$ cat config.mk
export PLATFORM = ihp-sg13g2
export DESIGN_NAME = param_updown_counter
export DESIGN_NICKNAME = d
export VERILOG_FILES = /design/src/rtl/param_updown_counter.sv
export SDC_FILE = /design/constraint.sdc
export NUM_CORES = 1
export LEC_CHECK = 0
export BUFFER_PORTS_ARGS = -buffer_cell sg13g2_buf_4
export CORE_MARGIN = 22
export CORE_UTILIZATION = 35
export CTS_BUF_LIST = sg13g2_buf_4 sg13g2_buf_8
export DETAILED_ROUTE_END_ITERATION = 16
export PLACE_DENSITY = 0.6
export SLEW_MARGIN = 20
export SYNTH_ARGS = -nofsm -noshare
export SYNTH_HDL_FRONTEND = slang
export SYNTH_SLANG_ARGS = --single-unit
$ cat constraint.sdc
create_clock -name clk -period 1.08 [get_ports clk]
set_input_delay 0.108 -clock clk [delete_from_list [all_inputs] [get_ports clk]]
set_output_delay 0.108 -clock clk [all_outputs]
set_load 0.01 [all_outputs]
$ cat src/rtl/param_updown_counter.sv
`default_nettype none
// ============================================================================
// Module      : param_updown_counter
// Description : Parametrised up/down event/timebase counter with wrap or
//               saturate at the modulus bounds, synchronous clear and load,
//               registered overflow/underflow pulses, sticky status flags and
//               a combinational terminal-count flag.
// Revision    : 1.0 - initial release
// ----------------------------------------------------------------------------
// Parameters
//   WIDTH      counter width in bits (2..32)
//   MODULUS    count range 0..MODULUS-1, 2 <= MODULUS <= 2^WIDTH
// Ports
//   clk        in   system clock, rising edge
//   Reset      in   asynchronous active-low reset
//   EN         in   count enable
//   CLR        in   synchronous clear (highest priority)
//   LOAD       in   synchronous load of load_value (clamped to MODULUS-1)
//   load_value in   value taken when LOAD=1
//   UP         in   1 = increment, 0 = decrement
//   MODE       in   0 = wrap at modulus, 1 = saturate at bounds
//   FLAG_CLR   in   synchronous clear of the sticky flags
//   counter    out  current count (registered)
//   OV / UV    out  one-cycle overflow / underflow pulses (registered)
//   TC         out  terminal count in the current direction (combinational)
//   OV_sticky  out  latched overflow status
//   UV_sticky  out  latched underflow status
// ============================================================================
module param_updown_counter #(
    parameter int WIDTH   = 8,
    parameter int MODULUS = 256
) (
    input  logic             clk,
    input  logic             Reset,
    input  logic             EN,
    input  logic             CLR,
    input  logic             LOAD,
    input  logic [WIDTH-1:0] load_value,
    input  logic             UP,
    input  logic             MODE,
    input  logic             FLAG_CLR,
    output logic [WIDTH-1:0] counter,
    output logic             OV,
    output logic             UV,
    output logic             TC,
    output logic             OV_sticky,
    output logic             UV_sticky
);

    // Upper bound held in WIDTH bits; with MODULUS = 2^WIDTH this is all ones,
    // so the wrap path coincides with natural binary rollover.
    localparam logic [WIDTH-1:0] MAX_VAL = WIDTH'(MODULUS - 1);

    logic [WIDTH-1:0] cnt_q, cnt_d;
    logic             ov_q, ov_d;
    logic             uv_q, uv_d;
    logic             ovs_q, ovs_d;
    logic             uvs_q, uvs_d;

    always_comb begin
        cnt_d = cnt_q;
        ov_d  = 1'b0;
        uv_d  = 1'b0;

        if (CLR) begin
            cnt_d = '0;
        end else if (LOAD) begin
            // Out-of-range loads clamp so the count never leaves 0..MODULUS-1.
            cnt_d = (load_value > MAX_VAL) ? MAX_VAL : load_value;
        end else if (EN) begin
            if (UP) begin
                if (cnt_q >= MAX_VAL) begin
                    ov_d  = 1'b1;
                    cnt_d = MODE ? MAX_VAL : '0;
                end else begin
                    cnt_d = cnt_q + 1'b1;
                end
            end else begin
                if (cnt_q == '0) begin
                    uv_d  = 1'b1;
                    cnt_d = MODE ? '0 : MAX_VAL;
                end else begin
                    cnt_d = cnt_q - 1'b1;
                end
            end
        end

        // A set event on the same edge as FLAG_CLR wins.
        ovs_d = ov_d | (ovs_q & ~FLAG_CLR);
        uvs_d = uv_d | (uvs_q & ~FLAG_CLR);
    end

    always_ff @(posedge clk or negedge Reset) begin
        if (!Reset) begin
            cnt_q <= '0;
            ov_q  <= 1'b0;
            uv_q  <= 1'b0;
            ovs_q <= 1'b0;
            uvs_q <= 1'b0;
        end else begin
            cnt_q <= cnt_d;
            ov_q  <= ov_d;
            uv_q  <= uv_d;
            ovs_q <= ovs_d;
            uvs_q <= uvs_d;
        end
    end

    assign counter   = cnt_q;
    assign OV        = ov_q;
    assign UV        = uv_q;
    assign OV_sticky = ovs_q;
    assign UV_sticky = uvs_q;
    assign TC        = (UP && (cnt_q == MAX_VAL)) || (!UP && (cnt_q == '0));

endmodule
`default_nettype wire

==> flow_summary.ini, run 1 <==
[timing]
period_share_pct = 105
fmax_ghz = 0.885
fin_crit_ps = 1130
drv_fanout = 0
hold_viol = 0
rsz0062_at_grt = true
tightest_slew_ps = 197
relSlewSlack_pct = 92.1
slew_viol_final = 0
setup_viol = 4
finClkSkew_ps = 1.77
layout_setup_ws_ps = -49.7

[clock_tree]
clk_pin_slew_ps = 50
cts-hold-fix-buffers = 0
cts_tree = done
cts_sinks = 12
clock-root-buffer = buf_4
ctsHtreeMaxLevel = 1
cts_made_buffers = 3
clkLatencyLatePin_ps = 170
clock_path_buffers = 2

[die]
die_area_um2 = 12800
rows = 18
core_area_um2 = 4700
n_tap_cell = 0
fp.dieW_um = 113
die_y_um = 113
pin_count = 29
start_util_pct = 35.7

[synth]
synth.most_common_cell = nor2_1
yosysTopAreaCellShare_pct = 35.0
syn_area_per_cell_um2 = 13.7
mappedNetlistNets = 139
synth_cell_types = 26
yosys_warnings = 1
synth_top_cell_by_area = dfrbpq_1
seq_area_frac_synth_pct = 35.0
syn_inst = 123
synth_top_cells_by_area = dfrbpq_1 (35%), nor2_1 (6.0%), o21ai_1 (4.9%), nand4_1 (4.5%), a221oi_1 (4.3%)
synth_common_cells = nor2_1 (14), dfrbpq_1 (12), nand2_1 (10)
synth-main-ff-cell = dfrbpq_1
synth_seq_cells = 12
syn-cell-area_um2 = 1680

[global_routing]
grt_max_degree = 9
grt_pass1_vias = 1101
grt.metal2_usage_pct = 12.6
grtUsagemetal3_pct = 7.44
grtUsagemetal4_pct = 0
grt_usage_pct = 4.84
grt_overflow = 0
antenna_found_initial = 0
grt.busiest_layer = Metal2
grt_pass1_wl_um = 6810

[status]
status = complete, but fails checks
violations = setup timing

[final_layout]
antenna_cells = 0
nets = 203
drive_gt1_share_pct = 27.4
synthToLayoutAreaGrowth_pct = 41.9
postLayoutCellArea_um2 = 2380
final_core_utilization_pct = 50.7

[routing]
num_vias = 1139
routed_wl_um = 4510
drt_pass1_iterations = 4
vias_per_cell = 6.12
initialDrtViolationCount = 112
drc = 0
detail_route.wl_per_cell_um = 24.3
ant_nets = 0

[worst_setup_path]
critPathMaxFanout = 4
arrival_ps = 1020
crit_required_ps = 970
startpoint_type = register
crit_type = register to primary output
cp-end-kind = primary output

[power]
vdd_drop_max_v = 0.00735
power_density_nw_per_um2 = 489
p_leak_uw = 0.159

[job]
max_cap_viol_count = 0

[place]
place_ws_ps = -4.09
io_buffer_count = 28
dp_hpwl_um = 3490
place_area_um2 = 2170
gp_congestion = 0.517

[min_path]
worstHoldPathType = input pin to register
logic make-up (layout without fill, tap and decap cells):
group / count (synthesis) / after routing / share of synthesized area, %
DFF: 12 / 12 / 35.0
xor gates and xnor gates: 2 / 2 / 1.73
muxes: 2 / 2 / 2.27
AOI/OAI and AO/OA: 25 / 25 / 15.7
and+or+nand+nor: 70 / 70 / 39.1
buffers and inverters: 12 / 75 / 6.26
area by class of cell:
type / instances / area (um^2)
sequential: 12 / 595
multi-input combinational: 99 / 1010
fill: 288 / 2320
clock buffer: 3 / 43.5
timing repair buffer: 65 / 697
clock inverter: 1 / 5.44
inverter: 6 / 32.7
sequential cells by signal, indices dropped and copies added (netlist names):
name and flops:
counter 8, OV 1, OV_sticky 1, UV 1, UV_sticky 1
power breakdown:
part / switching [uW] / internal, uW
combinational: 149 / 156
sequential: 18.0 / 638
clock: 99.6 / 105
total: 267 / 900
worst paths after layout:
kind / start / endpoint / slack [ps] / cells after the start
worst max-delay path: counter[0] / TC / -50 / 6
worst min-delay path: load_value[4] / counter[4] / 120 / 3
worst max register to register: counter[0] / counter[4] / -40 / 6
worst min register to register: OV_sticky / OV_sticky / 300 / 2
max in group asynchronous: Reset / counter[1] / 750 / 2
min in group asynchronous: Reset / OV / 130 / 1
worst max-delay path: stages, from the launching register on:
cell	delay, ps
dfrbpq_2	200
nor4_2	200
buf_1	120
nand3_1	100
buf_2	120
nand2_2	40
buf_8	70
placed cells by master, fill, tap and decap left out, drive strengths merged:
master   n
buf     68
nor2    14
dfrbpq  12
nand2   10
o21ai    9
nand2b   7
inv      7
nand4    7
a21oi    7
nand3    6
a221oi   5
nand3b   5
nor2b    4
and2     4
nor3     4
a22oi    3
or2      3
and4     3
nor4     3
xor2     2
mux2     2
a21o     1
timing repair:
item,in CTS,in global routing
setup buffers,8,9
pin swaps,5,13
resized for setup,5,5
setup endpoints to repair,3,9
per-stage QoR:
step | total power (uW) | TNS (ps) | instances | hold slack [ps]
finish | 1170 | -117 | 186 | 124
global route | 1220 | -704 | 186 | 123
CTS | 1160 | 0 | 177 | 119
detailed placement | 937 | -4.09 | 165 | 291
global placement | 934 | 0 | 165 | 281
floorplan | 806 | -17.6 | 123 | 205
routing by layer:
layer	up-vias	wire [um]
Metal1	583	-
Metal2	509	2270
Metal3	47	2000
Metal4	0	236
Metal5	-	0
No activity file was read; power rests on OpenSTA's default activity.
==> run 2, diff against run 1 <==
--- a/config.mk
+++ b/config.mk
@@ -10,7 +10,7 @@
 export CORE_UTILIZATION = 35
 export CTS_BUF_LIST = sg13g2_buf_4 sg13g2_buf_8
 export DETAILED_ROUTE_END_ITERATION = 16
-export PLACE_DENSITY = 0.6
+export PLACE_DENSITY = 0.57
 export SLEW_MARGIN = 20
 export SYNTH_ARGS = -nofsm -noshare
 export SYNTH_HDL_FRONTEND = slang
==> flow_summary.ini, run 2 (synthesis gave the netlist of run 1 again) <==
[final_layout]
largest_reg_flops = 8
synthToLayoutAreaGrowth_pct = 38.1
fill_cells = 298
layout_common_cells = buf_4 (30), buf_1 (23), nor2_1 (13), o21ai_1 (9)
nets = 195
final_common_cell = buf_4
drive_gt1_share_pct = 27.5
antenna_cells = 0

[timing]
tightest_slew_ps = 213
fin_crit_ps = 1090
slew_viol_final = 0
relSlewSlack_pct = 91.5
finClkSkew_ps = 5.97
setup_viol = 1
period_share_pct = 101
hold_viol = 0
rsz0062_at_grt = true
fmax_ghz = 0.916
fin_setup_tns_ps = -11.5
drv_fanout = 0
layout_setup_ws_ps = -11.5

[global_routing]
grt_pass1_wl_um = 6390
grt_pass1_vias = 1059
grt_max_degree = 9
grt_usage_pct = 4.56
grt_overflow = 0
antenna_found_initial = 0

[min_path]
worstHoldPathType = input pin to register
min_from = load_value[4]
holdPathStages = 3
whs_endpoint = counter[4]

[die]
core_area_um2 = 4700
start_util_pct = 35.7
rows = 18
die_area_um2 = 12800
pin_count = 29
die_y_um = 113
fp.dieW_um = 113
n_tap_cell = 0

[worst_setup_path]
critPathMaxFanout = 4
crit_type = register to register
r2r-start = counter[0]
arrival_ps = 1150
r2r_cells = 7
startpoint_type = register
reg2reg_to = counter[5]
r2r_slack_ps = -10
crit_required_ps = 1130
cp-end-kind = register

[place]
dp_hpwl_um = 3340
gp_congestion = 0.522
io_buffer_count = 28

[power]
p_clk_share_pct = 17.9
p_int_uw = 893
power_density_nw_per_um2 = 497
comb_power_share_pct = 25.2
p_leak_uw = 0.161
p_seq_share_pct = 56.9
totalPowerFinal_uw = 1150
p_sw_uw = 259
p_sw_share_pct = 22.5
vdd_drop_max_v = 0.00484

[routing]
wl_metal4_um = 203
routed_wl_um = 4240
initialDrtViolationCount = 111
detail_route.wl_per_cell_um = 23.8
drt_pass1_iterations = 4
vias_per_cell = 6.14
ant_nets = 0
wl_metal3_um = 1950
drc = 0
wl_metal2_um = 2090
num_vias = 1093

[status]
status = complete, but fails checks
violations = setup timing

[clock_tree]
cts_tree = done
ctsHtreeMaxLevel = 1
cts_sinks = 12
clock-root-buffer = buf_4
clock_path_buffers = 2
cts_made_buffers = 3
clk_pin_slew_ps = 50
clkLatencyLatePin_ps = 180

[job]
max_cap_viol_count = 0
## run 2: worst max-delay path, stage by stage, from the launching register on
cell and delay (ps):
dfrbpq_2 200, nor4_2 190, buf_2 130, nand4_1 110, buf_1 100, a221oi_1 150, nor2_1 60, o21ai_1 40
## run 2: area by class of cell
| type | count | area [um^2] | area share [%] |
|---|---|---|---|
| flip-flops and latches | 12 | 595 | 25.6 |
| inverters | 6 | 32.7 | 1.41 |
| repair buffers | 57 | 637 | 27.4 |
| clock buffers | 3 | 43.5 | 1.88 |
| multi-input cells | 99 | 1010 | 43.4 |
| clock inverters | 1 | 5.44 | 0.235 |
## run 2: layer usage
layer | track usage [%] | vias to the layer above | part of all wire (%)
Metal4 | 0 | 0 | 4.8
Metal3 | 7.47 | 27 | 46
Metal2 | 11.2 | 504 | 49
Metal1 | - | 562 | -
Metal5 | 0 | - | 0
## run 2: through the flow
stage | cell area [um^2] | setup WS, ps | instances | hold slack (ps) | util (%)
global route | 2320 | -65.0 | 178 | 142 | 49.3
global placement | 2170 | 26.8 | 166 | 283 | 46.2
floorplan | 1690 | -9.08 | 123 | 205 | -
detailed placement | 2170 | 18.8 | 166 | 284 | 46.2
finish | 2320 | -11.5 | 178 | 130 | 49.3
CTS | 2250 | 2.16 | 173 | 127 | 47.9
## run 2: worst max-delay path by stage
stage                     slack [ps]        from          to  depth (start not counted)
final                            -10  counter[0]  counter[5]                          7
after CTS                          2  counter[2]          TC                          5
after detailed placement          20  counter[0]  counter[3]                          5
after floorplan                   -9  counter[0]  counter[0]                          5
after global routing             -60  counter[0]  counter[5]                          7
after global placement            30  counter[0]  counter[4]                          5
## run 2: power by group through the flow
stage | Combinational (uW) | Clock [uW] | Sequential, uW
2_1_floorplan | 135 | 0 | 671
3_3_place_gp | 272 | 0 | 661
3_5_place_dp | 271 | 0 | 661
4_1_cts | 278 | 212 | 655
5_1_grt | 317 | 224 | 658
6_report | 290 | 206 | 656
## run 2: timing repair
item | 4_1_cts | 5_1_grt
pin swaps | 2 | 9
hold buffers | 0 | 0
setup endpoints to repair | 1 | 7
setup buffers | 3 | 5
gates resized for setup | 3 | 8
==> run 3, diff against run 2 <==
--- a/config.mk
+++ b/config.mk
@@ -10,7 +10,9 @@
 export CORE_UTILIZATION = 35
 export CTS_BUF_LIST = sg13g2_buf_4 sg13g2_buf_8
 export DETAILED_ROUTE_END_ITERATION = 16
+export GPL_TIMING_DRIVEN = 0
 export PLACE_DENSITY = 0.57
+export REMOVE_ABC_BUFFERS = 1
 export SLEW_MARGIN = 20
 export SYNTH_ARGS = -nofsm -noshare
 export SYNTH_HDL_FRONTEND = slang
==> flow_summary.ini, run 3 (synthesis gave the netlist of run 1 again) <==
[routing]
num_vias = 1102
drt_pass1_iterations = 4
ant_nets = 0
vias_per_cell = 6.19
routed_wl_um = 4550
initialDrtViolationCount = 75
drc = 0
detail_route.wl_per_cell_um = 25.6

[power]
p_leak_uw = 0.160
power_density_nw_per_um2 = 500
vdd_drop_max_v = 0.00415

[die]
pin_count = 29
rows = 18
die_y_um = 113
n_tap_cell = 0
start_util_pct = 35.7
core_area_um2 = 4700
die_area_um2 = 12800
fp.dieW_um = 113

[min_path]
worstHoldPathType = input pin to register
min_from = load_value[3]

[timing]
holdWs_ps = 119
slew_viol_final = 0
setup_viol = 6
fin_crit_ps = 1150
relSlewSlack_pct = 90.4
drv_fanout = 0
hold_viol = 0
period_share_pct = 106
rsz0062_at_grt = true
finClkSkew_ps = 2.94
tightest_slew_ps = 241
layout_setup_ws_ps = -65.0
fmax_ghz = 0.873

[clock_tree]
cts_sinks = 12
clock-root-buffer = buf_4
cts_made_buffers = 3
cts-hold-fix-buffers = 0
ctsHtreeMaxLevel = 1
cts_tree = done
clkLatencyLatePin_ps = 180
clock_path_buffers = 2
clk_pin_slew_ps = 50

[place]
io_buffer_count = 28
dp_hpwl_um = 3430
gp_congestion = 0.494

[final_layout]
final_common_cell = buf_4
synthToLayoutAreaGrowth_pct = 40.5
nets = 196
drive_gt1_share_pct = 30.3
largest_reg_flops = 8
antenna_cells = 0
final_core_utilization_pct = 50.2
layout_common_cells = buf_4 (31), buf_1 (21), nor2_1 (13), o21ai_1 (9), nand2_1 (8)

[worst_setup_path]
startpoint_type = register
crit_path_cell_trace = buf_2 > and4_2 > buf_2 > nand3_1 > a221oi_1 > a21o_1
crit_type = register to register
crit_slowest_cell = and4_2
critPathMaxFanout = 6
arrival_ps = 1210
r2r-start = counter[1]
cp-end-kind = register
path_common_cell = buf_2
crit_required_ps = 1150
cpPeakStageDelay_ps = 220
crit_path_start = counter[1]

[global_routing]
grt_overflow = 0
grt_pass1_vias = 1149
grt_max_degree = 9
antenna_found_initial = 0
grt_usage_pct = 5.14
grt_pass1_wl_um = 7220

[status]
status = complete, but fails checks
violations = setup timing

[job]
max_cap_viol_count = 0
-- run 3: changes by cell type in the layout (fill, tap and decap cells not counted), sizes merged --
cell,previous run,this run
buf,60,61
inv,7,6
-- run 3: timing repair --
action                                  4_1_cts  5_1_grt
resized for setup                            20        5
setup buffers                                19        1
pin swaps                                    15       10
hold endpoints to repair                      0        0
endpoints found under the setup margin       11        9
-- run 3: cell type report --
type / instances / area (um^2)
multi-input combinational: 99 / 1000
clock buffer: 3 / 43.5
timing repair buffer: 58 / 684
fill: 289 / 2340
inverter: 6 / 32.7
sequential: 12 / 601
-- run 3: critical path: cells and delay by family, from the launching register on --
kind            cells  cell delay [ps]
compound gates      2              300
buf+inv             2              180
flops               1              200
simple gates        2              360
-- run 3: power breakdown --
group / switching, uW / internal (uW) / total [uW]
clock: 107 / 103 / 210
combinational: 147 / 164 / 311
sequential: 18.6 / 641 / 659
-- run 3: path summary, 6_finish.rpt --
check                      cells after the start    endpoint  slack, ps
setup / recovery                               6  counter[6]        -70
hold / removal                                 3  counter[3]        120
setup reg to reg                               6  counter[6]        -70
hold reg to reg                                2   OV_sticky        290
max in group asynchronous                      2   UV_sticky        680
min in group asynchronous                      2  counter[4]        290
-- run 3: metal layers --
| layer | vias to the layer above | global-route usage [%] | wire length, um |
|---|---|---|---|
| Metal1 | 564 | - | - |
| Metal2 | 513 | 13.3 | 2440 |
| Metal3 | 25 | 7.93 | 1990 |
| Metal4 | 0 | 0.0772 | 113 |
| Metal5 | - | 0 | 0 |
-- run 3: through the flow --
stage / setup TNS, ps / setup WS, ps / cell area, um^2 / instances / total power, uW
finish: -194 / -65.0 / 2360 / 178 / 1180
floorplan: -148 / -58.5 / 1610 / 117 / 787
detailed placement: -1790 / -268 / 2090 / 155 / 920
CTS: -20.2 / -15.1 / 2340 / 177 / 1170
global route: -723 / -122 / 2360 / 178 / 1230
global placement: -1690 / -315 / 2010 / 145 / 903
